Note: the PDK is modified. The flow below ran on ASAP7 with modified .lib files, in which the cells' delays, pin capacitances and power were randomly rescaled. The results are therefore not those of the original ASAP7. The other PDK files (.lef, .gds, wire RC) are unchanged.

<file path="config.mk">
export PLATFORM = asap7
export DESIGN_NAME = lsu_bus_ctrl
export DESIGN_NICKNAME = d
export VERILOG_FILES = /design/src/rtl/lsu_bus_ctrl.sv
export SDC_FILE = /design/constraint.sdc
export NUM_CORES = 1
export LEC_CHECK = 0
export ABC_AREA = 1
export BC_NLDM_LIB_FILES = /design/modified/asap7sc7p5t_AO_RVT_FF_nldm_211120.lib /design/modified/asap7sc7p5t_INVBUF_RVT_FF_nldm_220122.lib /design/modified/asap7sc7p5t_OA_RVT_FF_nldm_211120.lib /design/modified/asap7sc7p5t_SIMPLE_RVT_FF_nldm_211120.lib /design/modified/asap7sc7p5t_SEQ_RVT_FF_nldm_220123.lib
export BUFFER_PORTS_ARGS = -buffer_cell BUFx2_ASAP7_75t_R
export CAP_MARGIN = 0
export CORE_MARGIN = 1
export CORE_UTILIZATION = 24
export CORNER = BC
export CTS_CLUSTER_SIZE = 24
export DETAILED_ROUTE_END_ITERATION = 7
export PLACE_DENSITY = 0.44
export SYNTH_ARGS = -nofsm -noshare
export SYNTH_HDL_FRONTEND = slang
export SYNTH_SLANG_ARGS = --single-unit
export TNS_END_PERCENT = 1
</file>
<file path="constraint.sdc">
# times in ps, capacitances in fF
create_clock -name clk_i -period 240 [get_ports clk_i]
set_clock_uncertainty 20 [all_clocks]
set_input_delay 0 -clock clk_i [delete_from_list [all_inputs] [get_ports clk_i]]
set_output_delay 0 -clock clk_i [all_outputs]
set_load 1 [all_outputs]
</file>
<file path="src/rtl/lsu_bus_ctrl.sv">
// Load/store bus controller: grant/rvalid bus sequencing, byte enables, stall.
// Optional bus watchdog enabled by defining LSU_TIMEOUT_EN.
module lsu_bus_ctrl #(
    parameter int unsigned TIMEOUT_CYCLES = 255
) (
    input  logic        clk_i,
    input  logic        rst_ni,
    input  logic        req_i,
    input  logic        we_i,
    input  logic [2:0]  funct3_i,
    input  logic [31:0] addr_i,
    input  logic [31:0] wdata_i,
    output logic        stall_o,
    output logic        done_o,
    output logic [31:0] rdata_o,
    output logic [1:0]  offset_o,
    output logic [2:0]  funct3_o,
    output logic        misalign_o,
    output logic        bus_err_o,
    output logic        mem_req_o,
    output logic        mem_we_o,
    output logic [31:0] mem_addr_o,
    output logic [3:0]  mem_be_o,
    output logic [31:0] mem_wdata_o,
    input  logic        mem_gnt_i,
    input  logic        mem_rvalid_i,
    input  logic [31:0] mem_rdata_i,
    input  logic        mem_err_i
);

    typedef enum logic [1:0] {IDLE, REQ, WAIT, DONE} state_t;

    state_t      state_q, state_d;
    logic        we_q;
    logic        legal, misal;
    logic        mis_set, err_set;
    logic        timeout;
    logic [3:0]  be_d;
    logic [31:0] wdata_d;

    always_comb begin
        legal = 1'b0;
        unique case (1'b1)
            we_i:    legal = (funct3_i == 3'b000) || (funct3_i == 3'b001) ||
                             (funct3_i == 3'b010);
            default: legal = (funct3_i == 3'b000) || (funct3_i == 3'b001) ||
                             (funct3_i == 3'b010) || (funct3_i == 3'b100) ||
                             (funct3_i == 3'b101);
        endcase
        misal = ((funct3_i[1:0] == 2'b01) && addr_i[0]) ||
                ((funct3_i[1:0] == 2'b10) && (addr_i[1:0] != 2'b00));
    end

    always_comb begin
        be_d    = 4'b1111;
        wdata_d = wdata_i;
        if (we_i) begin
            case (funct3_i[1:0])
                2'b00: begin
                    be_d    = 4'b0001 << addr_i[1:0];
                    wdata_d = {4{wdata_i[7:0]}};
                end
                2'b01: begin
                    be_d    = 4'b0011 << addr_i[1:0];
                    wdata_d = {2{wdata_i[15:0]}};
                end
                default: begin
                    be_d    = 4'b1111;
                    wdata_d = wdata_i;
                end
            endcase
        end
    end

`ifdef LSU_TIMEOUT_EN
    localparam int CW = ($clog2(TIMEOUT_CYCLES + 1) > 8) ?
                        $clog2(TIMEOUT_CYCLES + 1) : 8;
    logic [CW-1:0] cnt_q;

    // Counter value k means the (k+1)-th cycle spent in REQ/WAIT.
    assign timeout = ((state_q == REQ) || (state_q == WAIT)) &&
                     (cnt_q == CW'(TIMEOUT_CYCLES - 1));

    always_ff @(posedge clk_i or negedge rst_ni) begin
        if (!rst_ni) begin
            cnt_q <= '0;
        end else if ((state_d == REQ) && (state_q != REQ)) begin
            cnt_q <= '0;
        end else if ((state_q == REQ) || (state_q == WAIT)) begin
            cnt_q <= cnt_q + 1'b1;
        end
    end
`else
    assign timeout = 1'b0;
`endif

    always_comb begin
        state_d = state_q;
        mis_set = 1'b0;
        err_set = 1'b0;
        unique case (state_q)
            IDLE: begin
                if (req_i) begin
                    if (!legal) begin
                        state_d = DONE;
                        err_set = 1'b1;
                    end else if (misal) begin
                        state_d = DONE;
                        mis_set = 1'b1;
                    end else begin
                        state_d = REQ;
                    end
                end
            end
            REQ: begin
                if (mem_gnt_i) begin
                    state_d = WAIT;
                end else if (timeout) begin
                    state_d = DONE;
                    err_set = 1'b1;
                end
            end
            WAIT: begin
                // A response in the timeout cycle takes priority.
                if (mem_rvalid_i) begin
                    state_d = DONE;
                    err_set = mem_err_i;
                end else if (timeout) begin
                    state_d = DONE;
                    err_set = 1'b1;
                end
            end
            DONE:    state_d = IDLE;
            default: state_d = IDLE;
        endcase
    end

    always_ff @(posedge clk_i or negedge rst_ni) begin
        if (!rst_ni) begin
            state_q <= IDLE;
        end else begin
            state_q <= state_d;
        end
    end

    always_ff @(posedge clk_i or negedge rst_ni) begin
        if (!rst_ni) begin
            we_q        <= 1'b0;
            offset_o    <= '0;
            funct3_o    <= '0;
            rdata_o     <= '0;
            misalign_o  <= 1'b0;
            bus_err_o   <= 1'b0;
            mem_req_o   <= 1'b0;
            mem_we_o    <= 1'b0;
            mem_addr_o  <= '0;
            mem_be_o    <= '0;
            mem_wdata_o <= '0;
        end else begin
            misalign_o <= mis_set;
            bus_err_o  <= err_set;
            mem_req_o  <= (state_d == REQ);
            if ((state_q == IDLE) && req_i) begin
                we_q        <= we_i;
                offset_o    <= addr_i[1:0];
                funct3_o    <= funct3_i;
                mem_we_o    <= we_i;
                mem_addr_o  <= {addr_i[31:2], 2'b00};
                mem_be_o    <= be_d;
                mem_wdata_o <= wdata_d;
            end
            if ((state_q == WAIT) && mem_rvalid_i && !we_q) begin
                rdata_o <= mem_rdata_i;
            end
        end
    end

    assign done_o  = (state_q == DONE);
    assign stall_o = req_i && (state_q != DONE);

endmodule
</file>
<file path="asap7_excerpts/config.mk">
# Excerpt of asap7/config.mk
# A value set with ?= is a default, which the design's own settings replace.
export DONT_USE_CELLS          = *x1p*_ASAP7* *xp*_ASAP7*
export DONT_USE_CELLS          += SDF* ICG*
export MIN_ROUTING_LAYER       ?= M2
export MIN_CLK_ROUTING_LAYER   ?= M4
export MAX_ROUTING_LAYER       ?= M7
</file>
<file path="asap7_excerpts/tech.lef">
# Excerpt of asap7/lef/asap7_tech_1x_201209.lef
LAYER M1
  TYPE ROUTING ;
  DIRECTION VERTICAL ;
  PITCH 0.036 ;
  WIDTH 0.018 ;
END M1
LAYER M2
  TYPE ROUTING ;
  DIRECTION HORIZONTAL ;
  WIDTH 0.018 ;
  PITCH 0.045 0.036 ;
END M2
LAYER M3
  TYPE ROUTING ;
  DIRECTION VERTICAL ;
  PITCH 0.036 ;
  WIDTH 0.018 ;
END M3
LAYER M4
  TYPE ROUTING ;
  DIRECTION HORIZONTAL ;
  PITCH 0.048 ;
  WIDTH 0.024 ;
END M4
LAYER M5
  TYPE ROUTING ;
  DIRECTION VERTICAL ;
  PITCH 0.048 ;
  WIDTH 0.024 ;
END M5
LAYER M6
  TYPE ROUTING ;
  DIRECTION HORIZONTAL ;
  PITCH 0.064 ;
  WIDTH 0.032 ;
END M6
LAYER M7
  TYPE ROUTING ;
  DIRECTION VERTICAL ;
  PITCH 0.064 ;
  WIDTH 0.032 ;
  TYPE ROUTING ;
  DIRECTION VERTICAL ;
END M7
# Excerpt of asap7/lef/asap7sc7p5t_28_R_1x_220121a.lef
SITE asap7sc7p5t
  CLASS CORE ;
  SIZE 0.054 BY 0.270 ;
END asap7sc7p5t
</file>
<file path="asap7_excerpts/setRC.tcl">
# Excerpt of asap7/setRC.tcl
# kohm/um and fF/um, for estimates until the routed wires are extracted.
set_layer_rc -layer M2 -resistance 4.62311E-02 -capacitance 1.84542E-01
set_layer_rc -layer M3 -resistance 3.63251E-02 -capacitance 1.53955E-01
set_layer_rc -layer M4 -resistance 2.03083E-02 -capacitance 1.89434E-01
set_layer_rc -layer M5 -resistance 1.93005E-02 -capacitance 1.71593E-01
set_layer_rc -layer M6 -resistance 1.18619E-02 -capacitance 1.76146E-01
set_layer_rc -layer M7 -resistance 1.25311E-02 -capacitance 1.47030E-01
set_wire_rc -signal -resistance 3.23151E-02 -capacitance 1.73323E-01
set_wire_rc -clock -resistance 5.13971E-02 -capacitance 1.44549E-01
</file>
<file path="asap7_excerpts/modified/cells.lib">
/* modified .lib (not the original values) */
/* Excerpt of the modified library that the flow read. It holds, for a selection of cell families,
   the type with the most instances after synthesis of the first run. Some cells of the worst setup
   path after layout of the first run are included. Some of that path's arcs have their delay table,
   with only the index points near the path's slews and loads. Where several tables fit an arc's
   edges, the slowest sets its delay; tables that set no delay on this path are left out. Further
   tables are examples, with their first few index points only. Units and nominal conditions, the
   same in each file, are given once. Other cells, attributes and tables are omitted. */
/* /design/modified/asap7sc7p5t_AO_RVT_FF_nldm_211120.lib (modified) */
library (asap7sc7p5t_AO_RVT_FF_nldm_211120) {
  delay_model : table_lookup;
  capacitive_load_unit (1,ff);
  leakage_power_unit : "1pW";
  time_unit : "1ps";
  voltage_unit : "1V";
  nom_voltage : 0.77;
  lu_table_template (delay_template_7x7_x1) {
    variable_1 : input_net_transition;
    variable_2 : total_output_net_capacitance;
  }
  power_lut_template (power_template_7x7_x1) {
    variable_1 : input_transition_time;
    variable_2 : total_output_net_capacitance;
  }
  cell (AO21x1_ASAP7_75t_R) {
    area : 0.08748;
    pin (Y) {
      direction : output;
      function : "(A1 * A2) + (B)";
      timing () {
        related_pin : "B";
        timing_sense : positive_unate;
        timing_type : combinational;
        when : "(!A1 * A2)";
        cell_rise (delay_template_7x7_x1) {
          index_1 ("5, 10, 20");
          index_2 ("0.72, 1.44");
          values ( \
            "11.3773, 13.7255", \
            "13.015, 15.3322", \
            "15.3486, 17.7139" \
          );
        }
      }
    }
    pin (A1) {
      direction : input;
      capacitance : 0.427806;
    }
    pin (A2) {
      direction : input;
      capacitance : 0.437579;
    }
    pin (B) {
      direction : input;
      capacitance : 0.437779;
    }
  }
  cell (AOI21x1_ASAP7_75t_R) {
    area : 0.11664;
    leakage_power () {
      value : 152.698;
    }
    pin (Y) {
      direction : output;
      function : "(!A1 * !B) + (!A2 * !B)";
      internal_power () {
        related_pin : "B";
        when : "(!A1 * !A2)";
        rise_power (power_template_7x7_x1) {
          index_1 ("5, 10");
          index_2 ("0.36, 0.72");
          values ( \
            "0.315056, 0.319695", \
            "0.309754, 0.312327" \
          );
        }
      }
    }
    pin (A1) {
      direction : input;
      capacitance : 0.855455;
    }
    pin (A2) {
      direction : input;
      capacitance : 0.751941;
    }
    pin (B) {
      direction : input;
      capacitance : 0.856718;
    }
  }
}
/* /design/modified/asap7sc7p5t_INVBUF_RVT_FF_nldm_220122.lib (modified) */
library (asap7sc7p5t_INVBUF_RVT_FF_nldm_211120) {
  lu_table_template (delay_template_7x7_x1) {
    variable_1 : input_net_transition;
    variable_2 : total_output_net_capacitance;
  }
  cell (BUFx2_ASAP7_75t_R) {
    area : 0.0729;
    leakage_power () {
      value : 120.03;
    }
    pin (Y) {
      direction : output;
      function : "A";
      timing () {
        related_pin : "A";
        timing_sense : positive_unate;
        timing_type : combinational;
        cell_rise (delay_template_7x7_x1) {
          index_1 ("5, 10");
          index_2 ("1.44, 2.88");
          values ( \
            "15.6563, 18.4779", \
            "17.5375, 20.3519" \
          );
        }
      }
    }
    pin (A) {
      direction : input;
      capacitance : 0.530879;
    }
  }
  cell (INVx1_ASAP7_75t_R) {
    area : 0.04374;
    leakage_power () {
      value : 41.0964;
    }
    pin (Y) {
      direction : output;
      function : "!A";
      timing () {
        related_pin : "A";
        timing_sense : negative_unate;
        timing_type : combinational;
        cell_rise (delay_template_7x7_x1) {
          index_1 ("5, 10, 20");
          index_2 ("0.72, 1.44, 2.88");
          values ( \
            "7.31025, 10.0899, 15.5328", \
            "9.39056, 12.4568, 17.8752", \
            "12.3346, 16.4075, 22.8255" \
          );
        }
      }
    }
    pin (A) {
      direction : input;
      capacitance : 0.574321;
    }
  }
}
/* /design/modified/asap7sc7p5t_OA_RVT_FF_nldm_211120.lib (modified) */
library (asap7sc7p5t_OA_RVT_FF_nldm_211120) {
  lu_table_template (delay_template_7x7_x1) {
    variable_1 : input_net_transition;
    variable_2 : total_output_net_capacitance;
  }
  cell (OA21x2_ASAP7_75t_R) {
    area : 0.10206;
    leakage_power () {
      value : 155.095;
    }
    pin (Y) {
      direction : output;
      function : "(A1 * B) + (A2 * B)";
      timing () {
        related_pin : "A1";
        timing_sense : positive_unate;
        timing_type : combinational;
        cell_rise (delay_template_7x7_x1) {
          index_1 ("5, 10");
          index_2 ("1.44, 2.88");
          values ( \
            "23.1967, 26.95", \
            "25.3643, 29.1183" \
          );
        }
      }
    }
    pin (A1) {
      direction : input;
      capacitance : 0.618357;
    }
    pin (A2) {
      direction : input;
      capacitance : 0.64849;
    }
    pin (B) {
      direction : input;
      capacitance : 0.636321;
    }
  }
}
/* /design/modified/asap7sc7p5t_SIMPLE_RVT_FF_nldm_211120.lib (modified) */
library (asap7sc7p5t_SIMPLE_RVT_FF_nldm_250407) {
  lu_table_template (delay_template_7x7) {
    variable_1 : input_net_transition;
    variable_2 : total_output_net_capacitance;
  }
  power_lut_template (power_template_7x7) {
    variable_1 : input_transition_time;
    variable_2 : total_output_net_capacitance;
  }
  cell (AND3x1_ASAP7_75t_R) {
    area : 0.08748;
    cell_leakage_power : 56.0996;
    leakage_power () {
      value : 56.0996;
    }
    pin (Y) {
      direction : output;
      function : "(A * B * C)";
      timing () {
        related_pin : "A";
        timing_sense : positive_unate;
        timing_type : combinational;
        cell_rise (delay_template_7x7) {
          index_1 ("5, 10, 20");
          index_2 ("0.72, 1.44");
          values ( \
            "17.7982, 20.6908", \
            "19.2171, 22.0937", \
            "22.0297, 24.9214" \
          );
        }
      }
    }
    pin (A) {
      direction : input;
      capacitance : 0.529191;
    }
    pin (B) {
      direction : input;
      capacitance : 0.496082;
    }
    pin (C) {
      direction : input;
      capacitance : 0.522788;
    }
  }
  cell (NAND2x1_ASAP7_75t_R) {
    area : 0.08748;
    cell_leakage_power : 121.948;
    leakage_power () {
      value : 121.948;
    }
    pin (Y) {
      direction : output;
      function : "(!A) + (!B)";
    }
    pin (A) {
      direction : input;
      capacitance : 1.11135;
    }
    pin (B) {
      direction : input;
      capacitance : 1.11297;
    }
  }
  cell (NAND2x2_ASAP7_75t_R) {
    area : 0.1458;
    pin (Y) {
      direction : output;
      function : "(!A) + (!B)";
      timing () {
        related_pin : "A";
        timing_sense : negative_unate;
        timing_type : combinational;
        cell_rise (delay_template_7x7) {
          index_1 ("40, 80");
          index_2 ("2.88, 5.76");
          values ( \
            "21.4524, 27.3507", \
            "29.2048, 36.9587" \
          );
        }
      }
    }
    pin (A) {
      direction : input;
      capacitance : 2.16206;
    }
    pin (B) {
      direction : input;
      capacitance : 2.28841;
    }
  }
  cell (NOR2x1_ASAP7_75t_R) {
    area : 0.08748;
    cell_leakage_power : 76.149;
    leakage_power () {
      value : 76.149;
    }
    pin (Y) {
      direction : output;
      function : "(!A * !B)";
      timing () {
        related_pin : "B";
        timing_sense : negative_unate;
        timing_type : combinational;
        cell_rise (delay_template_7x7) {
          index_1 ("20, 40, 80, 160");
          index_2 ("0.72, 1.44");
          values ( \
            "8.38925, 10.9503", \
            "10.5684, 13.8973", \
            "13.4245, 17.783", \
            "17.2796, 22.9389" \
          );
        }
      }
      internal_power () {
        related_pin : "B";
        rise_power (power_template_7x7) {
          index_1 ("5, 10, 20");
          index_2 ("0.72, 1.44");
          values ( \
            "0.390461, 0.399484", \
            "0.380428, 0.387911", \
            "0.378655, 0.382452" \
          );
        }
      }
    }
    pin (A) {
      direction : input;
      capacitance : 1.06765;
    }
    pin (B) {
      direction : input;
      capacitance : 1.08211;
    }
  }
  cell (TIEHIx1_ASAP7_75t_R) {
    area : 0.04374;
    cell_leakage_power : 1.45294;
    leakage_power () {
      value : 1.45294;
    }
    pin (H) {
      direction : output;
      function : "1";
    }
  }
}
/* /design/modified/asap7sc7p5t_SEQ_RVT_FF_nldm_220123.lib (modified) */
library (asap7sc7p5t_SEQ_RVT_FF_nldm_220123) {
  lu_table_template (delay_template_7x7) {
    variable_1 : input_net_transition;
    variable_2 : total_output_net_capacitance;
  }
  power_lut_template (passive_power_template_7x1) {
    variable_1 : input_transition_time;
  }
  cell (DFFASRHQNx1_ASAP7_75t_R) {
    area : 0.37908;
    leakage_power () {
      value : 360.368;
    }
    pin (QN) {
      direction : output;
      function : "IQN";
      timing () {
        related_pin : "CLK";
        timing_sense : non_unate;
        timing_type : rising_edge;
        cell_fall (delay_template_7x7) {
          index_1 ("20, 40");
          index_2 ("2.88, 5.76");
          values ( \
            "54.676, 64.9811", \
            "59.1033, 69.4167" \
          );
        }
      }
    }
    pin (CLK) {
      direction : input;
      capacitance : 0.417616;
      internal_power () {
        when : "(!D * !RESETN * !SETN * !QN)";
        rise_power (passive_power_template_7x1) {
          index_1 ("5, 10, 20");
          values ( \
            "0.284325, 0.280211, 0.276226" \
          );
        }
      }
    }
    pin (D) {
      direction : input;
      capacitance : 0.517446;
    }
    pin (RESETN) {
      direction : input;
      capacitance : 0.666414;
    }
    pin (SETN) {
      direction : input;
      capacitance : 0.966502;
    }
    ff (IQN,IQNN) {
      clear : "!SETN";
      clocked_on : "CLK";
      next_state : "!D";
      preset : "!RESETN";
    }
  }
}
</file>
(results with the modified .lib)
# Word-level counts from Yosys, hierarchy flattened
# Index checks and enable logic that the tools add are counted.
# totals
reg_bits,109
inputBits,106
output_inout_bits,111
word_cells,59
# classes
eq_ne,11
shifts,2
n_mux,19
n_reduce_logical,16
# ops
cell,n
32-bit case mux with 2 select lines,1
32-bit 2-to-1 mux,1
2-bit 2-to-1 mux,5
1-bit 2-to-1 mux,8
2-bit case mux with 4 select lines,1
4-bit case mux with 2 select lines,1
2-bit by 1-bit equality test with 1-bit output (second input constant),3
2-bit equality test (second input constant),3
3-bit equality test (second input constant),2
1-bit logical AND,6
1-bit logical OR,5
2-bit zero test,2
4-bit 2-to-1 mux,1
1-bit by 2-bit left shift with 4-bit output (first input constant),1
2-bit by 2-bit left shift with 4-bit output (first input constant),1
3-bit by 1-bit equality test with 1-bit output (second input constant),1
3-bit by 2-bit equality test with 1-bit output (second input constant),1
3-bit zero test,1
2-bit inequality test (second input constant),1
1-bit case mux with 2 select lines,1
2-bit nonzero test,1
1-bit zero test,1

# Depth between registers and ports, before layout
# Gate-level depths: netlist of the first run.
# depth
ltp_word,10
ltp_mapped,8
depth_no_buf,7

# Least setup slack after synthesis of the first run
# OpenSTA, ideal clock, no wires.
# synth_path
path_type,register -> register
start,register state_q[1]
end,register mem_wdata_o[10]
setup_time_ps,16.1
arrival_ps,167.3
required_ps,203.9
slack_ps,36.5
path_stages_with_launch,7
path_buffers,1
period_less_slack_ps,203.5
path_cell_list,DFFASRHQNx1 NAND2x2 NOR2x2 INVx4 BUFx3 AOI21x1 AOI21x1
# synth_between
elab_chain_len,2
# synth_lines
element,line_no,source
from (decl),33,"state_t state_q, state_d;"
from (signal assigned),142,state_q <= state_d;
2-bit zero test,163,if ((state_q == IDLE) && req_i) begin
1-bit logical AND,163,
to (signal assigned),170,mem_wdata_o <= wdata_d;
to (decl),24,"output logic [31:0] mem_wdata_o,"
# Every way passes these cells.
# A chain may end at the register's enable or synchronous reset.

# Worst setup path in the final report of the first run
# layout_path
start,register state_q[1]
end,register funct3_o[2]
# layout_between
elab_chain_len,2
# layout_lines
element,line_no,source
2-bit zero test,163,
1-bit logical AND,163,
to (signal assigned),166,funct3_o <= funct3_i;
to (decl),17,"output logic [2:0] funct3_o,"
# Every way passes these cells.

# Use of the excerpt's cells after synthesis of the first run
# synth_cells_by_type
cell,n,area_um2
INVx1,127,5.555
NOR2x1,113,9.885
DFFASRHQNx1,109,41.320
AOI21x1,81,9.448
AO21x1,43,3.762
NAND2x1,11,0.962
BUFx2,10,0.729
OA21x2,3,0.306
NAND2x2,2,0.292
AND3x1,2,0.175
TIEHIx1,1,0.044
types not in the excerpt (11),45,5.511
all cells,547,77.988

# Worst setup path after layout of the first run, arc by arc
# Loads are pin plus wire capacitance. Wire resistance can move a delay away from a plain table lookup.
# layout_path_start
path_type,register -> register
launch_clk_at_ps,60.2
# layout_arcs
cell,pins,edge_in_out,wire_delay_in_ps,input_transition_ps,output_load_fF,arc_delay_ps,out_arrival_ps
DFFASRHQNx1,CLK -> QN,rise -> fall,0.0,25.6,4.86,62.6,122.9
NAND2x2,A -> Y,fall -> rise,0.6,41.4,5.30,26.5,150.0
NOR2x2,B -> Y,rise -> fall,0.4,31.0,6.81,17.6,168.0
BUFx24,A -> Y,fall -> fall,0.7,26.9,67.81,37.3,206.1
NOR2x1,B -> Y,fall -> rise,14.6,60.0,0.60,11.4,232.0
AO21x1,B -> Y,rise -> rise,0.0,14.9,0.57,13.7,245.7
BUFx2,A -> Y,rise -> rise,0.0,8.8,0.63,15.5,261.3
# layout_path_end
arrival_ps,261.3
required_ps,267.9
slack_ps,6.6

(results with the modified .lib)
==> flow_metrics.py, run 1 <==
metrics = {
    "clock_network": {
        "root_buffer": "BUFx4",
        "clkSinkCount": 109,
        "cts.path.max_buffers": 2,
        "cts_resized": 0,
        "htree_levels": 3,
        "numCtsBuffers": 9,
        "cts_tree": "done",
        "clkTransAtPathRegs_ps": 28,
        "clk_latency_ps": 61,
    },
    "placed_design": {
        "numPlacedInstances": 988,
        "dp_hpwl_um": 1565,
        "dp_slack_ps": 20.59,
        "io_buffer_count": 214,
        "place.gp.congestion": 0.5286,
    },
    "finish": {
        "stdcell_count": 1453,
        "syn2layout_area_growth_pct": 74.99,
        "diodes": 0,
        "final_nets": 1422,
        "n_fill_cell": 1674,
        "layout-drive-gt1-share_pct": 53.29,
    },
    "routing": {
        "drtIter0Drc": 101,
        "ant_nets": 0,
        "dr.pass1.iters": 4,
        "wl_um": 2418,
        "wl_per_cell_um": 1.664,
        "viasPerCell": 5.288,
        "vias": 7684,
        "drc_errors": 0,
    },
    "logic_synthesis": {
        "seq_area_frac_synth_pct": 52.98,
        "syn_inst": 547,
        "yosys.area.top_type": "DFFASRHQNx1",
        "syn_area_per_cell_sq_um": 0.1426,
        "synth_top_area_share_pct": 52.98,
        "synthFlopType": "DFFASRHQNx1",
        "ys_types": 22,
        "ys_top_cells_by_count": "INVx1, NOR2x1, DFFASRHQNx1",
        "synth.area.top_cells": "DFFASRHQNx1, NOR2x1, AOI21x1",
        "yosysMostFrequentCell": "INVx1",
        "synth_seq_cells": 109,
        "synth_area_sq_um": 77.99,
        "ys_warn_count": 1,
        "synth-async-reset-ratio_pct": 100.0,
    },
    "setup_path": {
        "path_class": "reg -> reg",
        "cp.required_ps": 268,
        "start_kind": "flip-flop",
        "slowest_delay_ps": 63,
        "critPathBufInv": 2,
        "slowest_stage": "DFFASRHQNx1",
        "worstPathCellList": "NAND2x2 > NOR2x2 > BUFx24 > NOR2x1 > AO21x1 > BUFx2",
        "critPathArrivalTime_ps": 261,
        "critPathTopFamily": "flip-flops",
        "path_max_fanout": 74,
        "crit_path_end_kind": "flip-flop",
    },
    "floorplan": {
        "chipHeight_um": 20.03,
        "die_w_um": 20.03,
        "core_sq_um": 320.4,
        "die_area_sq_um": 401.0,
        "rows": 66,
        "io_pins": 217,
        "initial_core_util_pct": 24.34,
    },
    "timing": {
        "maxSlewViolCount": 0,
        "setup_ws_ps": 6.634,
        "hold_slack_ps": -38.96,
        "setup_viol": 0,
        "worst_slew_pin_slew_ps": 164.4,
        "fin_crit_sh_pct": 97.24,
        "relSlewSlack_pct": 48.61,
        "max_freq_mhz": 4285,
        "finalHoldViolCount": 53,
        "finalCriticalPeriod_ps": 233.4,
    },
    "power_and_ir_drop": {
        "p_per_area_nw_per_um2": 21560,
        "leakagePower_uw": 0.1031,
        "peakVddDrop_mv": 5.919,
    },
    "grt": {
        "grt_pass1_wl_um": 3308,
        "busiest_layer": "M2",
        "use_m3_pct": 11.44,
        "track_usage_pct": 6.531,
        "grt_max_degree": 75,
        "use_m4_pct": 2.451,
        "gr-total-overflow": 0,
        "use_m2_pct": 16.37,
        "first_global_vias": 6190,
    },
    "outcome": {
        "failed_checks": "negative hold slack",
        "status": "finished, violations left",
    },
    "job": {
        "max_cap_violations": 0,
    },
    "hold_path": {
        "min_path_type": "in -> reg",
    },
}
[kinds of logic after synthesis]
kind of cell / Yosys count / share of synthesized area, %
buf+inv: 157 / 10.64
compound gates: 146 / 20.88
simple gates: 133 / 15.39
flops: 109 / 52.98
other cells: 2 / 0.1122
[final timing paths]
kind                              from         endpoint  slack (ps)  cells after the start
min reg2reg                rdata_o[15]      rdata_o[15]          20                      1
max in group asynchronous       rst_ni       rdata_o[8]         114                      7
min in group asynchronous       rst_ni   mem_addr_o[30]           7                      7
max                         state_q[1]      funct3_o[2]           7                      6
max reg2reg                 state_q[1]      funct3_o[2]           7                      6
min                        wdata_i[29]  mem_wdata_o[29]         -39                      5
[worst register-to-register path: stages, from the launching register on]
cell and delay [ps]:
DFFASRHQNx1 63, NAND2x2 27, NOR2x2 18, BUFx24 38
NOR2x1 26, AO21x1 14, BUFx2 16
[per-stage QoR]
stage / hold WS [ps] / area [sq um] / setup TNS (ps) / util (%) / total power, uW
2_1_floorplan: -38.09 / 82.76 / 0 / - / 2003
6_report: -38.96 / 136.5 / 0 / 42.59 / 2943
4_1_cts: -65.47 / 118.4 / 0 / 36.94 / 2837
5_1_grt: -43.61 / 136.5 / -1.953 / 42.59 / 3098
3_5_place_dp: -4.804 / 101.6 / 0 / 31.70 / 2428
3_3_place_gp: -5.116 / 101.6 / 0 / 31.70 / 2427
[power breakdown]
part           leakage, uW  internal, uW  switching, uW  total [uW]
logic               0.0760           673            738        1410
clock network      0.00235           128            215         343
registers           0.0247           992            197        1190
total                0.103          1790           1150        2940
[per-layer routing]
metal	routed length [um]	part of all wire [%]	up-vias
M1	-	-	3080
M2	1004	42	4088
M3	1124	46	424
M4	206	8.5	92
M5	83	3.4	0
M6	0	0	0
M7	0	0	-
[layout make-up]
class | count | area, sq um | area share, %
clock buffers | 13 | 1.793 | 1.314
clock inverters | 3 | 0.2624 | 0.1923
inverters | 132 | 5.934 | 4.348
multi-input cells | 279 | 28.29 | 20.73
flip-flops and latches | 109 | 41.32 | 30.28
well taps | 132 | 3.849 | 2.821
tie cells | 111 | 4.855 | 3.558
repair buffers | 674 | 50.17 | 36.76
[state kept, by name, summed over array words and instances, names as in the netlist]
| register | flops |
|---|---|
| misalign_o | 1 |
| mem_be_o | 4 |
| we_q | 1 |
| mem_addr_o | 30 |
| mem_wdata_o | 32 |
| offset_o | 2 |
| bus_err_o | 1 |
| funct3_o | 3 |
| rdata_o | 32 |
| state_q | 2 |
| mem_req_o | 1 |
[layout by cell type, fill, tap and decap left out, types with 4 or more instances in the layout]
cell type | Yosys | layout
AO21x1 | 43 | 43
BUFx2 | 10 | 659
INVx4 | 3 | 4
TIEHIx1 | 1 | 109
NAND2x1 | 11 | 11
AOI21x1 | 81 | 81
NOR2x1 | 113 | 113
BUFx4 | 0 | 9
BUFx3 | 8 | 6
BUFx6f | 4 | 8
AOI22x1 | 18 | 18
INVx1 | 127 | 127
DFFASRHQNx1 | 109 | 109
[what timing repair did]
action | CTS | global route
setup endpoints to repair | 0 | 3
hold endpoints to repair | 218 | 109
setup buffers | 0 | 3
hold buffers | 202 | 244
No activity file was read; power rests on OpenSTA's default activity.
==> run 2: changes to the inputs <==
Clock period 240 ps to 300 ps, I/O delays scaled along.
(results with the modified .lib)
==> run 2 against run 1 <==
  * The run still ends with negative hold slack unresolved
  * Fmax fell by 17%
  * Sequential power down 20%
  * Clock power decreased by 23%
  * Highest routed layer unchanged
  * Final area down 1.1%
  * Global-route usage about the same
  * Register-to-register slack better by 13 ps
  * Non-clock buffer count decreased by 9
  * Cell count is 0.62% lower
==> flow_metrics.py, run 2 (synthesis results as in run 1) <==
metrics = {
    "job": {
        "max_cap_violations": 0,
    },
    "setup_path": {
        "r2r_start": "state_q[1]",
        "path_class": "reg -> reg",
        "reg2regPathDepth": 8,
        "cp.required_ps": 329,
        "critPathArrivalTime_ps": 309,
        "reg2reg_setup_slack_ps": 19,
        "start_kind": "flip-flop",
        "path_max_fanout": 35,
        "rr_endpoint": "mem_wdata_o[17]",
        "crit_path_end_kind": "flip-flop",
    },
    "timing": {
        "worst_slew_pin_slew_ps": 155.5,
        "setup_viol": 0,
        "rsz0062_at_grt": "no",
        "maxSlewViolCount": 0,
        "max_freq_mhz": 3564,
        "finalHoldViolCount": 71,
        "finalCriticalPeriod_ps": 280.6,
        "fin_crit_sh_pct": 93.53,
        "relSlewSlack_pct": 51.41,
        "fin_tns_setup_ps": 0,
        "hold_slack_ps": -27.67,
    },
    "finish": {
        "final_nets": 1413,
        "layout_commonest_cell": "BUFx2",
        "largestRegisters": "mem_wdata_o (32), rdata_o (32), mem_addr_o (30)",
        "stdcell_count": 1444,
        "syn2layout_area_growth_pct": 72.99,
        "diodes": 0,
        "layout-drive-gt1-share_pct": 52.97,
        "final_cell_mix": "BUFx2, INVx1, NOR2x1",
    },
    "routing": {
        "dr.pass1.iters": 2,
        "drc_errors": 0,
        "vias": 7482,
        "viasPerCell": 5.181,
        "drtIter0Drc": 114,
        "wl_um": 2247,
        "wl_per_cell_um": 1.556,
        "ant_nets": 0,
    },
    "grt": {
        "track_usage_pct": 6.552,
        "first_global_vias": 6283,
        "grt_max_degree": 46,
        "grt_pass1_wl_um": 3327,
        "gr-total-overflow": 0,
    },
    "hold_path": {
        "whs_endpoint": "mem_wdata_o[23]",
        "hold_start": "wdata_i[7]",
        "min_path_type": "in -> reg",
        "min_delay_path_depth": 5,
    },
    "power_and_ir_drop": {
        "leakagePower_uw": 0.1028,
        "p_per_area_nw_per_um2": 18520,
        "peakVddDrop_mv": 4.937,
    },
    "placed_design": {
        "place.gp.congestion": 0.5300,
        "io_buffer_count": 214,
        "dp_hpwl_um": 1506,
        "numPlacedInstances": 985,
    },
    "clock_network": {
        "cts_setup_buffers": 0,
        "htree_levels": 3,
        "numCtsBuffers": 9,
        "clkTransAtPathRegs_ps": 27,
        "clk_latency_ps": 61,
        "cts_tree": "done",
        "clkSinkCount": 109,
        "root_buffer": "BUFx4",
        "cts.path.max_buffers": 2,
        "cts_resized": 0,
    },
    "floorplan": {
        "chipHeight_um": 20.03,
        "rows": 66,
        "io_pins": 217,
        "die_w_um": 20.03,
        "initial_core_util_pct": 24.34,
        "core_sq_um": 320.4,
        "die_area_sq_um": 401.0,
    },
    "outcome": {
        "status": "finished, violations left",
        "failed_checks": "negative hold slack",
    },
}
-- run 2: cell types whose count changed in the layout (fill, tap and decap cells not counted), sizes merged --
cell  change
INV       +1
BUF      -10
-- run 2: how the worst max path moves through the flow --
stage | to | from | slack [ps]
global placement | mem_be_o[2] | state_q[1] | 59
global route | mem_wdata_o[17] | state_q[1] | 14
finish | mem_wdata_o[17] | state_q[1] | 19
CTS | rdata_o[5] | state_q[1] | 41
detailed placement | mem_be_o[2] | state_q[1] | 61
floorplan | mem_wdata_o[10] | state_q[1] | 97
-- run 2: where the power goes --
group	internal, uW	switching (uW)	total (uW)	leakage (uW)
combinational	647	633	1280	0.0759
sequential	794	159	953	0.0247
clock	94.2	170	265	0.00218
total	1540	963	2500	0.103
-- run 2: cell type report --
class / instances / area (sq um)
Tap cell: 132 / 3.849
Timing Repair Buffer: 665 / 48.73
Fill cell: 1809 / 185.5
Inverter: 132 / 5.934
Clock inverter: 4 / 0.3208
Tie cell: 111 / 4.855
Sequential cell: 109 / 41.32
Clock buffer: 12 / 1.618
Multi-Input combinational cell: 279 / 28.29
-- run 2: what timing repair did --
action,in CTS,in global routing
hold buffers,201,242
endpoints found under the hold margin,218,207
setup endpoints to repair,0,0
-- run 2: per-stage QoR --
step | util, % | setup slack, ps | total power (uW) | area, sq um
6_report | 42.10 | 19.41 | 2498 | 134.9
5_1_grt | 42.10 | 13.66 | 2639 | 134.9
4_1_cts | 36.60 | 41.07 | 2345 | 117.3
3_5_place_dp | 31.42 | 60.93 | 1931 | 100.7
3_3_place_gp | 31.42 | 59.49 | 1931 | 100.7
2_1_floorplan | - | 96.55 | 1603 | 82.76
-- run 2: critical path, cell delays in order (launching register included) --
cell,delay (ps)
DFFASRHQNx1,65
NAND2x2,27
NOR2x2,15
INVx4,40
AOI21x1,16
BUFx2,23
AOI22x1,11
BUFx2,20
BUFx2,15
-- run 2: layer usage --
metal,routed length (um),GRT usage [%],share of wire (%)
M3,1000,11.57,45
M7,0,0,0
M2,958,16.25,43
M5,86,1.913,3.8
M6,0,0,0
M4,201,2.625,8.9
==> run 3: changes to the inputs <==
Settings changed: PLACE_DENSITY 0.44 to 0.58.
(results with the modified .lib)
==> run 3 against run 2 <==
  * The run still ends with negative hold slack unresolved
  * Sequential share of layout area down 0.056 points
  * Clock-buffer cell count unchanged
  * Critical path depth unchanged
  * Register-to-register slack about the same
  * Wire length up 2.1%
  * First-iteration DRC count up 22%
  * Largest power group unchanged
  * Highest routed layer unchanged
==> flow_metrics.py, run 3 (synthesis results as in run 1) <==
metrics = {
    "routing": {
        "drc_errors": 0,
        "viasPerCell": 5.232,
        "dr.pass1.iters": 4,
        "wl_um": 2294,
        "drtIter0Drc": 139,
        "vias": 7571,
        "highest_layer": "M5",
        "ant_nets": 0,
        "wl_m3_um": 1035,
        "wl_per_cell_um": 1.585,
        "m2_length_um": 902,
        "wl_m4_um": 274,
    },
    "finish": {
        "stdcell_count": 1447,
        "diodes": 0,
        "layout_commonest_cell": "BUFx2",
        "syn2layout_area_growth_pct": 73.30,
        "multi_input_area_sq_um": 28.29,
        "n_fill_cell": 1527,
        "final_cell_mix": "BUFx2, INVx1, NOR2x1",
        "seq_area_sq_um": 41.32,
        "final_nets": 1416,
        "largestRegisters": "mem_wdata_o (32), rdata_o (32), mem_addr_o (30)",
        "layout-drive-gt1-share_pct": 53.08,
        "design_area_sq_um": 135.2,
    },
    "clock_network": {
        "hold_buffers": 204,
        "cts_setup_buffers": 0,
        "cts_tree": "done",
        "numCtsBuffers": 9,
        "htree_levels": 3,
        "clkTransAtPathRegs_ps": 29,
        "cts.path.max_buffers": 2,
        "clk_latency_ps": 60,
        "clkSinkCount": 109,
        "root_buffer": "BUFx4",
        "cts_resized": 0,
    },
    "timing": {
        "fin_tns_setup_ps": 0,
        "rsz0062_at_grt": "no",
        "finalCriticalPeriod_ps": 279.2,
        "worst_slew_pin_slew_ps": 182.1,
        "relSlewSlack_pct": 43.08,
        "fin_crit_sh_pct": 93.06,
        "setup_viol": 0,
        "max_freq_mhz": 3582,
        "hold_slack_ps": -22.78,
        "maxSlewViolCount": 0,
        "finalHoldViolCount": 68,
    },
    "grt": {
        "track_usage_pct": 6.370,
        "gr-total-overflow": 0,
        "grt_max_degree": 62,
        "first_global_vias": 6255,
        "grt_pass1_wl_um": 3254,
    },
    "setup_path": {
        "start_kind": "flip-flop",
        "slowest_delay_ps": 65,
        "crit_path_end_kind": "flip-flop",
        "path_class": "reg -> reg",
        "cp.required_ps": 330,
        "worstPathCellList": "NAND2x2 > NOR2x2 > INVx4 > AOI21x1 > BUFx2 > AOI22x1 > BUFx2 > BUFx2",
        "slowest_stage": "DFFASRHQNx1",
        "critPathArrivalTime_ps": 309,
        "path_max_fanout": 35,
        "reg2reg_setup_slack_ps": 21,
        "critPathMostFrequentCell": "BUFx2",
    },
    "placed_design": {
        "place.gp.congestion": 0.5434,
        "io_buffer_count": 214,
        "placedInstanceArea_sq_um": 100.9,
        "numPlacedInstances": 985,
        "dp_hpwl_um": 1495,
    },
    "power_and_ir_drop": {
        "p_per_area_nw_per_um2": 18590,
        "finalPower_uw": 2513,
        "leakagePower_uw": 0.1033,
        "peakVddDrop_mv": 4.205,
    },
    "job": {
        "max_cap_violations": 0,
    },
    "outcome": {
        "status": "finished, violations left",
        "failed_checks": "negative hold slack",
    },
    "floorplan": {
        "chipHeight_um": 20.03,
        "die_w_um": 20.03,
        "die_area_sq_um": 401.0,
        "initial_core_util_pct": 24.34,
        "rows": 66,
        "io_pins": 217,
        "core_sq_um": 320.4,
    },
    "hold_path": {
        "min_path_type": "in -> reg",
    },
}
-- run 3: cell types whose count changed in the layout (fill, tap and decap cells not counted) --
cell    before  now
INVx4        5    4
BUFx3        7    4
INVx5        0    1
BUFx2      656  660
BUFx6f       2    5
BUFx12       3    2
-- run 3: final cells by class --
type | count | area share [%]
timing repair buffer | 668 | 36.34
sequential | 109 | 30.57
multi-input combinational | 279 | 20.93
inverter | 132 | 4.390
tie | 111 | 3.592
tap | 132 | 2.848
clock buffer | 12 | 1.079
clock inverter | 4 | 0.2481
-- run 3: worst paths after layout --
kind / start / to / cells after the start
setup / recovery: state_q[1] / mem_wdata_o[20] / 8
max in group asynchronous: rst_ni / mem_addr_o[21] / 6
setup reg to reg: state_q[1] / mem_wdata_o[20] / 8
hold reg to reg: mem_be_o[0] / mem_be_o[0] / 1
min in group asynchronous: rst_ni / rdata_o[6] / 7
hold / removal: funct3_i[2] / funct3_o[2] / 5
-- run 3: per-stage QoR --
| step | worst slack (ps) | utilization (%) | hold slack (ps) |
|---|---|---|---|
| 2_1_floorplan | 96.55 | - | -38.09 |
| 3_3_place_gp | 62.19 | 31.47 | -5.083 |
| 3_5_place_dp | 60.16 | 31.47 | -4.892 |
| 4_1_cts | 24.13 | 36.67 | -71.41 |
| 5_1_grt | 8.736 | 42.18 | -28.10 |
| 6_report | 20.81 | 42.18 | -22.78 |
-- run 3: power by group --
part	switching [uW]	internal (uW)
sequential	165	794
clock	167	83.4
combinational	647	657
total	979	1530
-- run 3: routing by layer --
layer	GRT usage, %	vias up
M1	-	3068
M6	0	0
M2	15.38	3918
M7	0	-
M4	3.252	91
M3	11.08	494
M5	1.822	0
-- run 3: critical path: cells and delay by family, from the launching register on --
family	cells	cell delay [ps]
flops	1	65
buf+inv	4	95
simple gates	2	42
compound gates	2	26
